This run uses the IHP SG13G2 PDK with a modified .lib file. The gates' delay, capacitance and power values were changed, so the results differ from those of the original IHP SG13G2. The other PDK files (.lef, .gds, wire RC) are unchanged.

$ cat config.mk
export PLATFORM = ihp-sg13g2
export DESIGN_NAME = xsim_msg_deframer
export DESIGN_NICKNAME = d
export VERILOG_FILES = /design/src/rtl/xsim_msg_deframer.sv
export SDC_FILE = /design/constraint.sdc
export NUM_CORES = 1
export LEC_CHECK = 0
export ABC_AREA = 1
export BUFFER_PORTS_ARGS = -buffer_cell sg13g2_buf_2
export CAP_MARGIN = 5
export CELL_PAD_IN_SITES_DETAIL_PLACEMENT = 0
export CELL_PAD_IN_SITES_GLOBAL_PLACEMENT = 1
export CORE_MARGIN = 17
export CORE_UTILIZATION = 49
export CTS_BUF_LIST = sg13g2_buf_4
export DETAILED_ROUTE_END_ITERATION = 10
export LIB_FILES = /design/modified/sg13g2_stdcell_typ_1p20V_25C.lib
export MAX_ROUTING_LAYER = Metal4
export PLACE_DENSITY = 0.84
export SLEW_MARGIN = 20
export SYNTH_ARGS = -nofsm -noshare
export SYNTH_HDL_FRONTEND = slang
export SYNTH_SLANG_ARGS = --single-unit
$ cat constraint.sdc
create_clock -name CLK -period 3.2 [get_ports CLK]
set_input_delay 0.16 -clock CLK [delete_from_list [all_inputs] [get_ports CLK]]
set_output_delay 0.16 -clock CLK [all_outputs]
set_load 0.005 [all_outputs]
$ cat src/rtl/xsim_msg_deframer.sv
// xsim_msg_deframer: splits a 32-bit beat stream into header-framed messages
// and queues one FIFO entry per payload word (or one entry for a header-only
// message). Malformed headers are counted; oversized messages are skipped.
module xsim_msg_deframer #(
  parameter int DEPTH     = 4,
  parameter int MAX_WORDS = 256
) (
  input  logic        CLK,
  input  logic        RST_N,
  input  logic        src_rdy,
  input  logic [31:0] beat,
  output logic        in_ready,
  output logic        msg_valid,
  input  logic        msg_ready,
  output logic [15:0] msg_method,
  output logic [31:0] msg_data,
  output logic        msg_first,
  output logic        msg_last,
  output logic        msg_empty,
  output logic [31:0] msg_count,
  output logic [15:0] err_count,
  output logic [1:0]  o_dbg_state
);

  // Handshake rules: a transfer happens on a rising CLK edge where valid and
  // ready are both high (src_rdy/in_ready upstream, msg_valid/msg_ready
  // downstream). A producer keeps valid and its data steady until that edge;
  // ready never depends combinationally on the other side's valid.

  localparam int          AW      = $clog2(DEPTH);
  localparam logic [31:0] LP_MAX  = 32'(MAX_WORDS);
  localparam logic [AW:0] PTR_ONE = (AW+1)'(1);

  typedef enum logic [1:0] {
    ST_HDR     = 2'd0,
    ST_PAYLOAD = 2'd1,
    ST_DROP    = 2'd2
  } state_t;

  typedef struct packed {
    logic [15:0] method;
    logic [31:0] data;
    logic        first;
    logic        last;
    logic        empty;
  } entry_t;

  state_t      r_state;
  state_t      w_state_nxt;
  logic [15:0] r_rem;
  logic [15:0] w_rem_nxt;
  logic [15:0] r_method;
  logic [15:0] w_method_nxt;
  logic        r_first;
  logic        w_first_nxt;
  logic        r_rdy_en;
  logic [31:0] r_msg_count;
  logic [15:0] r_err_count;

  entry_t      r_mem [DEPTH];
  logic [AW:0] r_wptr;
  logic [AW:0] r_rptr;

  logic        w_full;
  logic        w_fifo_empty;
  logic        w_in_ready;
  logic        w_accept;
  logic        w_pop;
  logic        w_push;
  entry_t      w_push_entry;
  entry_t      w_head;
  logic        w_msg_inc;
  logic        w_err_inc;
  logic [15:0] w_len;
  logic [15:0] w_hdr_method;

  assign w_len        = beat[15:0];
  assign w_hdr_method = beat[31:16];

  // Extra pointer bit distinguishes full from empty when indices match.
  assign w_fifo_empty = (r_wptr == r_rptr);
  assign w_full       = (r_wptr[AW] != r_rptr[AW]) &&
                        (r_wptr[AW-1:0] == r_rptr[AW-1:0]);

  // DROP never writes the FIFO, so it can always take beats; no bypass of a full FIFO.
  assign w_in_ready = r_rdy_en & ((r_state == ST_DROP) | ~w_full);
  assign w_accept   = src_rdy & w_in_ready;
  assign w_pop      = ~w_fifo_empty & msg_ready;

  // Next-state and push decode for the framing FSM.
  always_comb begin
    w_state_nxt  = r_state;
    w_rem_nxt    = r_rem;
    w_method_nxt = r_method;
    w_first_nxt  = r_first;
    w_push       = 1'b0;
    w_push_entry = '0;
    w_msg_inc    = 1'b0;
    w_err_inc    = 1'b0;
    case (r_state)
      ST_HDR: begin
        if (w_accept) begin
          if (w_len == 16'd0) begin
            w_err_inc = 1'b1;
          end else if ({16'd0, w_len} > LP_MAX) begin
            w_err_inc   = 1'b1;
            w_rem_nxt   = w_len - 16'd1;
            w_state_nxt = ST_DROP;
          end else if (w_len == 16'd1) begin
            w_push       = 1'b1;
            w_push_entry = '{method: w_hdr_method, data: 32'd0,
                             first: 1'b1, last: 1'b1, empty: 1'b1};
            w_msg_inc    = 1'b1;
          end else begin
            w_method_nxt = w_hdr_method;
            w_rem_nxt    = w_len - 16'd1;
            w_first_nxt  = 1'b1;
            w_state_nxt  = ST_PAYLOAD;
          end
        end
      end
      ST_PAYLOAD: begin
        if (w_accept) begin
          w_push       = 1'b1;
          w_push_entry = '{method: r_method, data: beat, first: r_first,
                           last: (r_rem == 16'd1), empty: 1'b0};
          w_first_nxt  = 1'b0;
          w_rem_nxt    = r_rem - 16'd1;
          if (r_rem == 16'd1) begin
            w_msg_inc   = 1'b1;
            w_state_nxt = ST_HDR;
          end
        end
      end
      ST_DROP: begin
        if (w_accept) begin
          w_rem_nxt = r_rem - 16'd1;
          if (r_rem == 16'd1) begin
            w_state_nxt = ST_HDR;
          end
        end
      end
      default: begin
        w_state_nxt = ST_HDR;
      end
    endcase
  end

  // FSM state, framing context, counters and FIFO pointers.
  always_ff @(posedge CLK or negedge RST_N) begin
    if (!RST_N) begin
      r_state     <= ST_HDR;
      r_rem       <= 16'd0;
      r_method    <= 16'd0;
      r_first     <= 1'b0;
      r_rdy_en    <= 1'b0;
      r_msg_count <= 32'd0;
      r_err_count <= 16'd0;
      r_wptr      <= '0;
      r_rptr      <= '0;
    end else begin
      r_state     <= w_state_nxt;
      r_rem       <= w_rem_nxt;
      r_method    <= w_method_nxt;
      r_first     <= w_first_nxt;
      r_rdy_en    <= 1'b1;
      r_msg_count <= r_msg_count + {31'd0, w_msg_inc};
      if (w_err_inc && (r_err_count != 16'hFFFF)) begin
        r_err_count <= r_err_count + 16'd1;
      end
      if (w_push) begin
        r_wptr <= r_wptr + PTR_ONE;
      end
      if (w_pop) begin
        r_rptr <= r_rptr + PTR_ONE;
      end
    end
  end

  // FIFO storage; contents are meaningless until the write pointer covers them.
  always_ff @(posedge CLK) begin
    if (w_push) begin
      r_mem[r_wptr[AW-1:0]] <= w_push_entry;
    end
  end

  assign w_head      = r_mem[r_rptr[AW-1:0]];
  assign in_ready    = w_in_ready;
  assign msg_valid   = ~w_fifo_empty;
  assign msg_method  = msg_valid ? w_head.method : 16'd0;
  assign msg_data    = msg_valid ? w_head.data   : 32'd0;
  assign msg_first   = msg_valid & w_head.first;
  assign msg_last    = msg_valid & w_head.last;
  assign msg_empty   = msg_valid & w_head.empty;
  assign msg_count   = r_msg_count;
  assign err_count   = r_err_count;
  assign o_dbg_state = r_state;

endmodule
$ cat ihp-sg13g2_excerpts/config.mk
# From ihp-sg13g2/config.mk (excerpt)
# A value set with ?= is a default, which the design's own settings replace.
export DONT_USE_CELLS += \
sg13g2_lgcp_1 \
sg13g2_sighold \
sg13g2_slgcp_1 \
sg13g2_dfrbp_2
export IO_PLACER_V ?= Metal2
export IO_PLACER_H ?= Metal3
export CORE_MARGIN ?= 17.5
export PLACE_DENSITY ?= 0.65
export MIN_ROUTING_LAYER    ?= Metal2
export MAX_ROUTING_LAYER    ?= Metal5
$ cat ihp-sg13g2_excerpts/tech.lef
# From ihp-sg13g2/lef/sg13g2_tech.lef (excerpt)
LAYER Metal1
  TYPE ROUTING ;
  DIRECTION HORIZONTAL ;
  PITCH 0.42 ;
  WIDTH 0.16 ;
END Metal1
LAYER Metal2
  TYPE ROUTING ;
  DIRECTION VERTICAL ;
  PITCH 0.48 ;
  WIDTH 0.20 ;
END Metal2
LAYER Metal3
  TYPE ROUTING ;
  DIRECTION HORIZONTAL ;
  PITCH 0.42 ;
  WIDTH 0.20 ;
END Metal3
LAYER Metal4
  TYPE ROUTING ;
  DIRECTION VERTICAL ;
  PITCH 0.48 ;
  WIDTH 0.20 ;
END Metal4
LAYER Metal5
  TYPE ROUTING ;
  DIRECTION HORIZONTAL ;
  PITCH 0.42 ;
  WIDTH 0.20 ;
END Metal5
# From ihp-sg13g2/lef/sg13g2_stdcell.lef (excerpt)
SITE CoreSite
  CLASS CORE ;
  SIZE 0.48 BY 3.78 ;
END CoreSite
$ cat ihp-sg13g2_excerpts/setRC.tcl
# From ihp-sg13g2/setRC.tcl (excerpt)
# Resistance in kohm and capacitance in pF, per um of wire. Final timing uses extracted values instead.
set_layer_rc -layer Metal2 -resistance 2.53519E-03 -capacitance 1.69121E-04
set_layer_rc -layer Metal3 -resistance 1.54329E-03 -capacitance 1.82832E-04
set_layer_rc -layer Metal4 -resistance 6.31424E-04 -capacitance 1.66454E-04
set_layer_rc -layer Metal5 -resistance 6.84051E-04 -capacitance 8.57431E-05
set_wire_rc -signal -resistance 2.07259E-03 -capacitance 1.73072E-04
set_wire_rc -clock -resistance 2.48603E-03 -capacitance 1.44812E-04
$ cat ihp-sg13g2_excerpts/modified/cells.lib
/* modified .lib: these are not the original PDK's values */
/* Excerpt of the modified library that the flow read. It holds, for a selection of cell families,
   the type with the most total area after synthesis. It also covers part of the worst setup path
   after layout. Some of that path's arcs have their delay table, with only the index points near
   the path's slews and loads. Where several tables fit an arc's edges, the slowest sets its delay;
   tables that set no delay on this path are left out. The other tables are samples, cut to their
   first index points. Everything else is left out. */
/* /design/modified/sg13g2_stdcell_typ_1p20V_25C.lib (modified) */
library (sg13g2_stdcell_typ_1p20V_25C) {
  delay_model : table_lookup;
  capacitive_load_unit (1,pf);
  leakage_power_unit : "1pW";
  time_unit : "1ns";
  voltage_unit : "1V";
  nom_voltage : 1.2;
  power_lut_template (POWER_7x7ds1) {
    variable_1 : input_transition_time;
    variable_2 : total_output_net_capacitance;
  }
  lu_table_template (TIMING_DELAY_7x7ds1) {
    variable_1 : input_net_transition;
    variable_2 : total_output_net_capacitance;
  }
  power_lut_template (passive_POWER_7x1ds1) {
    variable_1 : input_transition_time;
  }
  cell (sg13g2_a21oi_1) {
    area : 9.072;
    cell_leakage_power : 163.702;
    pin (Y) {
      direction : "output";
      function : "!((A1*A2)+B1)";
      max_capacitance : 0.3;
      timing () {
        related_pin : "A1";
        timing_sense : negative_unate;
        timing_type : combinational;
        cell_rise (TIMING_DELAY_7x7ds1) {
          index_1 ("0.0186, 0.0966, 0.174");
          index_2 ("0.001, 0.0234");
          values ( \
            "0.0534776, 0.203721", \
            "0.0828185, 0.240725", \
            "0.0988797, 0.271835" \
          );
        }
      }
    }
    pin (A1) {
      direction : "input";
      capacitance : 0.00379754;
      rise_capacitance : 0.00376226;
      fall_capacitance : 0.00383282;
    }
    pin (A2) {
      direction : "input";
      capacitance : 0.00384236;
      rise_capacitance : 0.00390073;
      fall_capacitance : 0.00378398;
    }
    pin (B1) {
      direction : "input";
      capacitance : 0.00362665;
      rise_capacitance : 0.00371549;
      fall_capacitance : 0.00353782;
    }
  }
  cell (sg13g2_and2_1) {
    area : 9.072;
    cell_leakage_power : 258.707;
    pin (X) {
      direction : "output";
      function : "(A*B)";
      max_capacitance : 0.3;
    }
    pin (A) {
      direction : "input";
      capacitance : 0.00261884;
      rise_capacitance : 0.0026207;
      fall_capacitance : 0.00261696;
    }
    pin (B) {
      direction : "input";
      capacitance : 0.0026122;
      rise_capacitance : 0.00266718;
      fall_capacitance : 0.00255722;
    }
  }
  cell (sg13g2_and2_2) {
    area : 10.8864;
    pin (X) {
      direction : "output";
      function : "(A*B)";
      max_capacitance : 0.6;
      timing () {
        related_pin : "A";
        timing_sense : positive_unate;
        timing_type : combinational;
        cell_rise (TIMING_DELAY_7x7ds1) {
          index_1 ("0.0186, 0.0966");
          index_2 ("0.001, 0.0468");
          values ( \
            "0.0771559, 0.150313", \
            "0.111335, 0.185283" \
          );
        }
      }
    }
    pin (A) {
      direction : "input";
      capacitance : 0.0026148;
      rise_capacitance : 0.00261892;
      fall_capacitance : 0.00261067;
    }
    pin (B) {
      direction : "input";
      capacitance : 0.00262982;
      rise_capacitance : 0.00268975;
      fall_capacitance : 0.00256988;
    }
  }
  cell (sg13g2_buf_1) {
    area : 7.2576;
    cell_leakage_power : 132.38;
    pin (X) {
      direction : "output";
      function : "A";
      max_capacitance : 0.3;
      timing () {
        related_pin : "A";
        timing_sense : positive_unate;
        timing_type : combinational;
        cell_rise (TIMING_DELAY_7x7ds1) {
          index_1 ("0.0966, 0.174");
          index_2 ("0.0234, 0.039");
          values ( \
            "0.158182, 0.204448", \
            "0.181026, 0.227204" \
          );
        }
      }
    }
    pin (A) {
      direction : "input";
      capacitance : 0.00282924;
      rise_capacitance : 0.00286591;
      fall_capacitance : 0.00279256;
    }
  }
  cell (sg13g2_dfrbpq_1) {
    area : 48.9888;
    cell_leakage_power : 867.877;
    pin (Q) {
      direction : "output";
      function : "IQ";
      max_capacitance : 0.3;
      timing () {
        related_pin : "CLK";
        timing_sense : non_unate;
        timing_type : rising_edge;
        cell_rise (TIMING_DELAY_7x7ds1) {
          index_1 ("0.0186, 0.0966");
          index_2 ("0.001, 0.0234, 0.039");
          values ( \
            "0.214147, 0.303532, 0.362875", \
            "0.26562, 0.355792, 0.415294" \
          );
        }
      }
    }
    pin (CLK) {
      direction : "input";
      capacitance : 0.00265889;
      rise_capacitance : 0.00285058;
      fall_capacitance : 0.00243526;
      internal_power () {
        rise_power (passive_POWER_7x1ds1) {
          index_1 ("0.0186, 0.0966");
          values ( \
            "0.0108259, 0.0104473" \
          );
        }
      }
    }
    pin (D) {
      direction : "input";
      capacitance : 0.00136284;
      rise_capacitance : 0.00135315;
      fall_capacitance : 0.00137253;
    }
    pin (RESET_B) {
      direction : "input";
      capacitance : 0.00488319;
      rise_capacitance : 0.00489273;
      fall_capacitance : 0.00487524;
    }
    ff (IQ,IQN) {
      clear : "RESET_B'";
      clocked_on : "CLK";
      next_state : "D";
    }
  }
  cell (sg13g2_inv_1) {
    area : 5.4432;
    cell_leakage_power : 93.2447;
    pin (Y) {
      direction : "output";
      function : "!(A)";
      max_capacitance : 0.3;
      timing () {
        related_pin : "A";
        timing_sense : negative_unate;
        timing_type : combinational;
        cell_rise (TIMING_DELAY_7x7ds1) {
          index_1 ("0.0186, 0.0966, 0.174");
          index_2 ("0.001, 0.0234");
          values ( \
            "0.0261172, 0.107819", \
            "0.0505884, 0.161771", \
            "0.0628133, 0.204508" \
          );
        }
      }
    }
    pin (A) {
      direction : "input";
      capacitance : 0.00260938;
      rise_capacitance : 0.00265647;
      fall_capacitance : 0.0025623;
    }
  }
  cell (sg13g2_mux2_1) {
    area : 18.144;
    cell_leakage_power : 364.582;
    pin (X) {
      direction : "output";
      function : "(!S*A0)+(S*A1)";
      max_capacitance : 0.3;
      timing () {
        related_pin : "A0";
        timing_sense : positive_unate;
        timing_type : combinational;
        cell_rise (TIMING_DELAY_7x7ds1) {
          index_1 ("0.0186, 0.0966, 0.174");
          index_2 ("0.001, 0.0234, 0.039");
          values ( \
            "0.0769849, 0.1458, 0.189055", \
            "0.111591, 0.18073, 0.22408", \
            "0.13514, 0.20515, 0.248638" \
          );
        }
      }
    }
    pin (A0) {
      direction : "input";
      capacitance : 0.00328105;
      rise_capacitance : 0.00333115;
      fall_capacitance : 0.00323093;
    }
    pin (A1) {
      direction : "input";
      capacitance : 0.00340384;
      rise_capacitance : 0.00345374;
      fall_capacitance : 0.00335394;
    }
    pin (S) {
      direction : "input";
      capacitance : 0.00595937;
      rise_capacitance : 0.00601398;
      fall_capacitance : 0.00590476;
    }
  }
  cell (sg13g2_nand2_1) {
    area : 7.2576;
    cell_leakage_power : 121.868;
    pin (Y) {
      direction : "output";
      function : "!(A*B)";
      max_capacitance : 0.3;
      timing () {
        related_pin : "A";
        timing_sense : negative_unate;
        timing_type : combinational;
        cell_fall (TIMING_DELAY_7x7ds1) {
          index_1 ("0.0186, 0.0966, 0.174");
          index_2 ("0.001, 0.0234");
          values ( \
            "0.0449225, 0.184972", \
            "0.0788675, 0.246743", \
            "0.0980013, 0.299785" \
          );
        }
      }
      internal_power () {
        related_pin : "B";
        rise_power (POWER_7x7ds1) {
          index_1 ("0.0186, 0.0966, 0.174");
          index_2 ("0.001, 0.0234");
          values ( \
            "0.00201406, 0.00216639", \
            "0.00185655, 0.00202584", \
            "0.00197667, 0.00196217" \
          );
        }
      }
    }
    pin (A) {
      direction : "input";
      capacitance : 0.00259734;
      rise_capacitance : 0.00263488;
      fall_capacitance : 0.0025598;
    }
    pin (B) {
      direction : "input";
      capacitance : 0.00268031;
      rise_capacitance : 0.00278643;
      fall_capacitance : 0.00257418;
    }
  }
  cell (sg13g2_nor2_1) {
    area : 7.2576;
    cell_leakage_power : 139.311;
    pin (Y) {
      direction : "output";
      function : "!(A+B)";
      max_capacitance : 0.3;
    }
    pin (A) {
      direction : "input";
      capacitance : 0.00395288;
      rise_capacitance : 0.00391583;
      fall_capacitance : 0.00398993;
    }
    pin (B) {
      direction : "input";
      capacitance : 0.00379478;
      rise_capacitance : 0.0038906;
      fall_capacitance : 0.00369894;
    }
  }
  cell (sg13g2_nor2_2) {
    area : 10.8864;
    pin (Y) {
      direction : "output";
      function : "!(A+B)";
      max_capacitance : 0.3;
      timing () {
        related_pin : "B";
        timing_sense : negative_unate;
        timing_type : combinational;
        cell_rise (TIMING_DELAY_7x7ds1) {
          index_1 ("0.0186, 0.0966, 0.174, 0.3294");
          index_2 ("0.001, 0.0234");
          values ( \
            "0.0447277, 0.143017", \
            "0.0742823, 0.191868", \
            "0.0894902, 0.232723", \
            "0.110581, 0.295196" \
          );
        }
      }
    }
    pin (A) {
      direction : "input";
      capacitance : 0.00754432;
      rise_capacitance : 0.00748488;
      fall_capacitance : 0.00760375;
    }
    pin (B) {
      direction : "input";
      capacitance : 0.00728562;
      rise_capacitance : 0.00747646;
      fall_capacitance : 0.00709476;
    }
  }
  cell (sg13g2_o21ai_1) {
    area : 9.072;
    cell_leakage_power : 193.759;
    pin (Y) {
      direction : "output";
      function : "!((A1+A2)*B1)";
      max_capacitance : 0.3;
      timing () {
        related_pin : "B1";
        timing_sense : negative_unate;
        timing_type : combinational;
        when : "(!A1 * A2)";
        cell_rise (TIMING_DELAY_7x7ds1) {
          index_1 ("0.0186, 0.0966, 0.174");
          index_2 ("0.001, 0.0234");
          values ( \
            "0.0338126, 0.133983", \
            "0.0644897, 0.18996", \
            "0.0806409, 0.236651" \
          );
        }
      }
      internal_power () {
        related_pin : "B1";
        rise_power (POWER_7x7ds1) {
          index_1 ("0.0186, 0.0966");
          index_2 ("0.001, 0.0234, 0.039");
          values ( \
            "0.00172614, 0.00224959, 0.00224182", \
            "0.00156982, 0.00200902, 0.00204874" \
          );
        }
      }
    }
    pin (A1) {
      direction : "input";
      capacitance : 0.0034727;
      rise_capacitance : 0.00356811;
      fall_capacitance : 0.00337729;
    }
    pin (A2) {
      direction : "input";
      capacitance : 0.00344082;
      rise_capacitance : 0.00363337;
      fall_capacitance : 0.00324827;
    }
    pin (B1) {
      direction : "input";
      capacitance : 0.00330592;
      rise_capacitance : 0.00339861;
      fall_capacitance : 0.00321323;
    }
  }
  cell (sg13g2_or2_1) {
    area : 9.072;
    cell_leakage_power : 172.343;
    pin (X) {
      direction : "output";
      function : "(A+B)";
      max_capacitance : 0.3;
      timing () {
        related_pin : "A";
        timing_sense : positive_unate;
        timing_type : combinational;
        cell_rise (TIMING_DELAY_7x7ds1) {
          index_1 ("0.0186, 0.0966, 0.174");
          index_2 ("0.001, 0.0234");
          values ( \
            "0.0636944, 0.138245", \
            "0.105689, 0.180832", \
            "0.132772, 0.208896" \
          );
        }
      }
    }
    pin (A) {
      direction : "input";
      capacitance : 0.00338219;
      rise_capacitance : 0.00336924;
      fall_capacitance : 0.00339512;
    }
    pin (B) {
      direction : "input";
      capacitance : 0.00314705;
      rise_capacitance : 0.00321808;
      fall_capacitance : 0.00307602;
    }
  }
  cell (sg13g2_tiehi) {
    area : 7.2576;
    cell_leakage_power : 73.1633;
    pin (L_HI) {
      direction : "output";
      function : "1";
    }
  }
  cell (sg13g2_xnor2_1) {
    area : 14.5152;
    cell_leakage_power : 262.935;
    pin (Y) {
      direction : "output";
      function : "!(A^B)";
      max_capacitance : 0.3;
      timing () {
        related_pin : "A";
        timing_sense : non_unate;
        timing_type : combinational;
        cell_rise (TIMING_DELAY_7x7ds1) {
          index_1 ("0.0186, 0.0966, 0.174");
          index_2 ("0.001, 0.0234");
          values ( \
            "0.0592917, 0.203192", \
            "0.0893122, 0.238255", \
            "0.107961, 0.26854" \
          );
        }
      }
    }
    pin (A) {
      direction : "input";
      capacitance : 0.00522826;
      rise_capacitance : 0.00525913;
      fall_capacitance : 0.0051974;
    }
    pin (B) {
      direction : "input";
      capacitance : 0.00473213;
      rise_capacitance : 0.00475194;
      fall_capacitance : 0.00471232;
    }
  }
}
The following results are with the modified .lib, not the original.
# Yosys cells after proc, flatten, opt, wreduce, memory -nomap -nowiden
# Memories as Yosys holds them, arrays and structs flattened.
# Index checks and enable logic that the tools add are counted.
[totals] memories=1 regBits=90 ramBits=204 input_bits=36
[memory_table] name="r_mem" depth=4 word_bits=51 rd=1 rd_clocked_by_memory_dff=0 write_ports=1 line="60" source="entry_t r_mem [DEPTH];"
[op_classes] magnitude_cmp=1 bitwise=12 add_sub_neg=6 n_eq_ne=16 mux=42 n_reduce_logical=11
[ops] cell="two-way mux 51 bit" count=5
[ops] cell="one-hot mux 51 bit (2 select lines)" count=1
[ops] cell="two-way mux 16 bit" count=6
[ops] cell="adder 32 x 1 -> 32 bit" count=1
[ops] cell="equality test 16 x 1 -> 1 bit, second input constant" count=2
[ops] cell="two-way mux 32 bit" count=1
[ops] cell="one-hot mux 16 bit (2 select lines)" count=1
[ops] cell="subtractor 16 x 1 -> 16 bit, second input constant" count=2
[ops] cell="two-way mux 1 bit" count=18
[ops] cell="adder 16 x 1 -> 16 bit, second input constant" count=1
[ops] cell="> comparator 16 x 9 -> 1 bit, second input constant" count=1
[ops] cell="zero test 16 bit" count=1
[ops] cell="!= test 16 bit, second input constant" count=1
[ops] cell="AND reduction 5 bit" count=3
[ops] cell="two-way mux 2 bit" count=6
[ops] cell="!= test 2 bit, second input constant" count=5
[ops] cell="adder 3 x 1 -> 3 bit, second input constant" count=2
[ops] cell="AND 1 bit" count=6
[ops] cell="one-hot mux 1 bit (2 select lines)" count=3
[ops] cell="AND reduction 6 bit" count=1
[ops] cell="inverter 1 bit" count=5
[ops] cell="!= test 2 x 1 -> 1 bit, second input constant" count=2
[ops] cell="one-hot mux 2 bit (2 select lines)" count=1
[ops] cell="nonzero test 2 bit" count=2
[ops] cell="other kinds (10)" count=11

# Logic depth before layout (Yosys ltp)
[logic_depth] depth_word=10 mapped_depth=18 depth_no_buf=16

# Least setup slack after synthesis
# OpenSTA, ideal clock, no wires.
[synth_timing] path_type="register -> register" start="register r_err_count[0] (netlist: err_count[0])" end="register r_err_count[10] (netlist: err_count[10])" setup_time_ns=0.181 path_buffers=2 setup_slack_ns=0.821 t_arrival_ns=2.198 required_time_ns=3.019 stages_incl_launch_ff=19 path_cell_list="dfrbpq_1 -> nand2_2 -> nor2_2 -> and2_2 -> nand3_1 -> nor2_2 -> nand2_2 -> nor2_2 -> nand2_2 -> nor2_2 -> nand2_2 -> nor2_2 -> and2_2 -> nand3_1 -> buf_4 -> nand2_2 -> buf_8 -> nand2_2 -> o21ai_1"
[synth_via] elab_chain_len=2 elab_cells_between_ends=3 classes_between="1 x add/sub; 1 x eq/ne; 1 x reduce/logical"
[synth_lines] element="from (decl)" line="58" source="logic [15:0] r_err_count;"
[synth_lines] element="from (signal assigned)" line="169" source="r_err_count <= r_err_count + 16'd1;"
[synth_lines] element="branches (longest 2 deep; another with adder 16 x 1 -> 16 bit)"
# Several ways; the timed one is not identified.
# A chain may end at the register's enable or synchronous reset.

# Worst setup path after layout
[layout_timing] start="register r_err_count[0] (netlist: err_count[0])" end="register r_err_count[5] (netlist: err_count[5])"
# The elaborated chain is that of the path after synthesis.

# Cells and area after synthesis, for the excerpt's cell types
[synth_cell_usage] lib_cell="dfrbpq_1" count=294 area_um2=14402.7
[synth_cell_usage] lib_cell="o21ai_1" count=260 area_um2=2358.7
[synth_cell_usage] lib_cell="nand2_1" count=212 area_um2=1538.6
[synth_cell_usage] lib_cell="a21oi_1" count=119 area_um2=1079.6
[synth_cell_usage] lib_cell="mux2_1" count=55 area_um2=997.9
[synth_cell_usage] lib_cell="inv_1" count=130 area_um2=707.6
[synth_cell_usage] lib_cell="and2_1" count=76 area_um2=689.5
[synth_cell_usage] lib_cell="buf_1" count=85 area_um2=616.9
[synth_cell_usage] lib_cell="xnor2_1" count=39 area_um2=566.1
[synth_cell_usage] lib_cell="nor2_1" count=76 area_um2=551.6
[synth_cell_usage] lib_cell="nor2_2" count=18 area_um2=196.0
[synth_cell_usage] lib_cell="and2_2" count=4 area_um2=43.5
[synth_cell_usage] lib_cell="or2_1" count=1 area_um2=9.1
[synth_cell_usage] lib_cell="tiehi" count=1 area_um2=7.3
[synth_cell_usage] lib_cell="other types (19)" count=193 area_um2=2144.4
[synth_cell_usage] lib_cell="total" count=1563 area_um2=25909.4

# Worst setup path after layout, arc by arc
# Loads are pin plus wire capacitance. Wire resistance can move a delay away from a plain table lookup.
[layout_launch] path_type="register -> register" launch_clk_at_ns=0.4262
[layout_arcs] lib_cell="dfrbpq_1" pins="CLK->Q" edge_in_out="rise->rise" wire_delay_in_ns=0.0000 input_slew_ns=0.0493 load_pF=0.0232 cell_delay_ns=0.3231 out_arrival_ns=0.7493
[layout_arcs] lib_cell="nand2_2" pins="A->Y" edge_in_out="rise->fall" wire_delay_in_ns=0.0002 input_slew_ns=0.1376 load_pF=0.0132 cell_delay_ns=0.1348 out_arrival_ns=0.8844
[layout_arcs] lib_cell="nor2_2" pins="B->Y" edge_in_out="fall->rise" wire_delay_in_ns=0.0001 input_slew_ns=0.1008 load_pF=0.0068 cell_delay_ns=0.1058 out_arrival_ns=0.9903
[layout_arcs] lib_cell="and2_2" pins="A->X" edge_in_out="rise->rise" wire_delay_in_ns=0.0001 input_slew_ns=0.0842 load_pF=0.0114 cell_delay_ns=0.1227 out_arrival_ns=1.1130
[layout_arcs] lib_cell="nand3_1" pins="A->Y" edge_in_out="rise->fall" wire_delay_in_ns=0.0001 input_slew_ns=0.0397 load_pF=0.0137 cell_delay_ns=0.1934 out_arrival_ns=1.3065
[layout_arcs] lib_cell="nor2_2" pins="B->Y" edge_in_out="fall->rise" wire_delay_in_ns=0.0001 input_slew_ns=0.2099 load_pF=0.0095 cell_delay_ns=0.1522 out_arrival_ns=1.4589
[layout_arcs] lib_cell="nand2_2" pins="A->Y" edge_in_out="rise->fall" wire_delay_in_ns=0.0001 input_slew_ns=0.1226 load_pF=0.0144 cell_delay_ns=0.1348 out_arrival_ns=1.5938
[layout_arcs] lib_cell="nor2_2" pins="B->Y" edge_in_out="fall->rise" wire_delay_in_ns=0.0001 input_slew_ns=0.1024 load_pF=0.0096 cell_delay_ns=0.1214 out_arrival_ns=1.7153
[layout_arcs] lib_cell="nand2_2" pins="A->Y" edge_in_out="rise->fall" wire_delay_in_ns=0.0001 input_slew_ns=0.0985 load_pF=0.0136 cell_delay_ns=0.1228 out_arrival_ns=1.8382
[layout_arcs] lib_cell="nor2_2" pins="B->Y" edge_in_out="fall->rise" wire_delay_in_ns=0.0001 input_slew_ns=0.0933 load_pF=0.0094 cell_delay_ns=0.1170 out_arrival_ns=1.9553
[layout_arcs] lib_cell="nand2_2" pins="A->Y" edge_in_out="rise->fall" wire_delay_in_ns=0.0000 input_slew_ns=0.0954 load_pF=0.0137 cell_delay_ns=0.1221 out_arrival_ns=2.0775
[layout_arcs] lib_cell="nor2_2" pins="B->Y" edge_in_out="fall->rise" wire_delay_in_ns=0.0001 input_slew_ns=0.0932 load_pF=0.0076 cell_delay_ns=0.1072 out_arrival_ns=2.1848
[layout_arcs] lib_cell="and2_2" pins="A->X" edge_in_out="rise->rise" wire_delay_in_ns=0.0001 input_slew_ns=0.0862 load_pF=0.0112 cell_delay_ns=0.1231 out_arrival_ns=2.3079
[layout_arcs] lib_cell="nand3_1" pins="A->Y" edge_in_out="rise->fall" wire_delay_in_ns=0.0001 input_slew_ns=0.0393 load_pF=0.0112 cell_delay_ns=0.1704 out_arrival_ns=2.4784
[layout_arcs] lib_cell="nand2_2" pins="A->Y" edge_in_out="fall->rise" wire_delay_in_ns=0.0002 input_slew_ns=0.1761 load_pF=0.0280 cell_delay_ns=0.1730 out_arrival_ns=2.6516
[layout_arcs] lib_cell="buf_1" pins="A->X" edge_in_out="rise->rise" wire_delay_in_ns=0.0002 input_slew_ns=0.1417 load_pF=0.0363 cell_delay_ns=0.2092 out_arrival_ns=2.8610
[layout_arcs] lib_cell="nand2_1" pins="A->Y" edge_in_out="rise->fall" wire_delay_in_ns=0.0006 input_slew_ns=0.1628 load_pF=0.0037 cell_delay_ns=0.1187 out_arrival_ns=2.9804
[layout_arcs] lib_cell="o21ai_1" pins="B1->Y" edge_in_out="fall->rise" wire_delay_in_ns=0.0000 input_slew_ns=0.0875 load_pF=0.0038 cell_delay_ns=0.0760 out_arrival_ns=3.0564
[layout_path_end] t_arrival_ns=3.0564 required_time_ns=3.4428 setup_slack_ns=0.3864

The following results are with the modified .lib, not the original.
==> flow_summary.yaml <==
status:
  status: "completed"
worst_setup_path:
  critical_path_required_ns: 3.44
  arrival_ns: 3.06
  critical-path-slowest-cell: "dfrbpq_1"
  maximum_single_stage_delay_on_the_critical_path_ns: 0.32
  critPathMaxFanout: 8
  cp_top_family: "simple AND/OR/NAND/NOR gates"
  end_kind: "register"
  critPathBufInv: 1
  timing_worst_setup_path_type: "reg2reg"
  path_cells: "nand2_2 > nor2_2 > and2_2 > nand3_1 > nor2_2 > nand2_2 > nor2_2 > nand2_2 > nor2_2 > nand2_2 > nor2_2 > and2_2 > nand3_1 > nand2_2 > buf_1 > nand2_1 > o21ai_1"
  setup.worst_path.start_class: "register"
finish:
  commonest_non_fill_non_tap_cells_in_the_layout: "294 x dfrbpq_1, 260 x o21ai_1, 212 x nand2_1"
  layout.cells.most_common: "dfrbpq_1"
  postLayoutCoreUtil: 0.5752
  fillers: 2853
  multiInputGateArea_um2: 9874
  drive_above_1_share: 0.1338
  diodes: 0
  layout.nets: 2045
  regArea_um2: 14400
  area_delta_synth_final_pct: 15.51
clock_network:
  clkSinkCount: 294
  cts_root_buf: "buf_4"
  tritoncts: "built"
  clk_pin_slew_ns: 0.05
  numCtsBuffers: 52
  clockBufferDepth: 3
  ctsHtreeMaxLevel: 3
  cts.repair.resized: 0
  worst_skew_pair.late_latency_ns: 0.45
  cts.repair_timing.setup_buffer_count: 0
grt:
  grt_antenna_before_repair: 0
  grt_usage: 0.1345
  grt_start_max_net_pins: 9
  grt.overflow.total: 0
  vias_in_the_first_global_route: 12218
  first_pass_grt_wire_length_um: 81150
floorplan:
  die-area_um2: 69670
  tap_cells: 0
  top_level_ports: 139
  dieHeight_um: 264.0
  start_util: 0.4979
  fp.dieW_um: 264.0
  core_area_um2: 52040
  num_rows: 60
synth:
  post_synth_num_cell_types: 33
  ys.warnings.count: 1
  synth_seq_area_share: 0.5559
  post_synthesis_cell_count: 1563
  yosys_register_bits: 294
  post_synth_instance_area_um2: 25910
  mean_syn_cell_area_um2: 16.58
sta:
  slew_viol_final: 0
  final_period_minus_worst_setup_slack_ns: 2.814
  report.final.setup_viol: 0
  total_count_of_hold_check_failures_in_the_final_report: 0
  drv_fanout: 0
  max-slew-margin-rel: 0.7641
  tightestPinTransition_ns: 0.5914
  rsz0062_at_grt: "no"
  final.setup_skew_ns: 0.02889
  fmaxAchievable_mhz: 355.4
  setup-tns-final_ns: 0
  final_min_period_over_clock_period: 0.8793
placed_design:
  dpl.hpwl_um: 40300
  port_buffers: 138
  gp_congestion: 0.6558
worst_hold_path:
  hold_class: "in2reg"
routing:
  antenna_left: 0
  route.detailed.drc: 0
  drtIter0Drc: 579
  finalWirelength_um: 51950
  post_drt_via_cell_ratio: 5.693
  drt_first_pass_iters: 4
  wire_per_inst_um: 25.45
  vias: 11619
power_and_ir_drop:
  powerDensity_nw_per_um2: 350.4
  static_power_due_to_leakage_nw: 1989
  irDropWorstVdd_mv: 5.674
  total_power_mw: 10.49
run:
  drv_cap: 0
==> state kept, by name, summed over array words and instances, names as in the netlist <==
signal,flops
r_wptr,3
r_method,16
r_first,1
err_count,16
r_mem,204
r_rdy_en,1
msg_count,32
r_rem,16
o_dbg_state,2
r_rptr,3
==> cells in the mapped netlist (all sizes together) <==
master | number | area share
nand2 | 237 | 0.070
xnor2 | 39 | 0.022
a21oi | 122 | 0.043
nor4 | 3 | 0.0013
xor2 | 9 | 0.0050
mux2 | 55 | 0.039
and3 | 11 | 0.0054
o21ai | 260 | 0.091
nand2b | 1 | 0.00035
nand4 | 8 | 0.0034
and2 | 80 | 0.028
and4 | 2 | 0.0011
buf | 101 | 0.033
or2 | 1 | 0.00035
a22oi | 55 | 0.023
tiehi | 1 | 0.00028
nor3 | 10 | 0.0041
nand3 | 31 | 0.011
nor2b | 7 | 0.0025
inv | 138 | 0.030
dfrbpq | 294 | 0.56
nand3b | 4 | 0.0020
nor2 | 94 | 0.029
==> path summary, 6_finish.rpt <==
path / from / to / slack [ns] / cells after the start
max: err_count[0] / err_count[5] / 0.39 / 17
max in group asynchronous: RST_N / msg_count[29] / 2.28 / 4
max reg2reg: err_count[0] / err_count[5] / 0.39 / 17
min in group asynchronous: RST_N / r_rem[5] / 0.07 / 1
min: beat[29] / r_method[13] / 0.04 / 3
min reg2reg: msg_count[31] / msg_count[31] / 0.39 / 1
==> metrics by stage <==
step,cells,worst slack [ns],cell area [um2],hold slack (ns)
6_report,2041,0.3864,29930,0.03943
3_3_place_gp,1952,0.4624,28880,0.3707
4_1_cts,2039,0.3774,29900,0.01609
3_5_place_dp,1952,0.3927,28880,0.3708
2_1_floorplan,1767,0.8207,27390,0.2929
5_1_grt,2041,0.07762,29930,0.02061
==> kinds of logic (layout without fill, tap and decap cells) <==
group | after synthesis | after routing | share of synthesized area
buffers and inverters | 239 | 513 | 0.06282
muxes | 55 | 55 | 0.03852
AOI/OAI and AO/OA | 437 | 437 | 0.1574
and+or+nand+nor | 489 | 489 | 0.1582
DFF | 294 | 294 | 0.5559
xor gates and xnor gates | 48 | 48 | 0.02689
other | 1 | 205 | 0.0002801
==> power breakdown <==
group	internal [mW]	switching [mW]
combinational	0.876	1.77
sequential	6.11	0.327
clock	0.511	0.890
==> what timing repair did <==
action,CTS,global route
hold buffers,1,2
setup endpoints to repair,0,0
hold endpoints to repair,1,2
==> tightest hold or removal path, delay by kind of cell <==
kind / cells / cell delay (ns)
AOI/OAI and AO/OA: 1 / 0.12
buffers and inverters: 2 / 0.16
==> layer usage <==
| layer | track usage | wire length, um | vias up |
|---|---|---|---|
| Metal3 | 0.1610 | 23740 | 189 |
| Metal1 | - | - | 6130 |
| Metal2 | 0.2346 | 27090 | 5300 |
| Metal5 | - | 0 | - |
| Metal4 | 0.001113 | 1112 | 0 |
==> cell type report <==
type / instances / share of cell area
clock buffer: 57 / 0.02764
clock inverter: 29 / 0.005880
inverter: 138 / 0.02570
multi-input combinational: 1029 / 0.3299
sequential: 294 / 0.4812
tie: 205 / 0.04971
timing repair buffer: 289 / 0.07996
No activity file was read; power rests on OpenSTA's default activity.
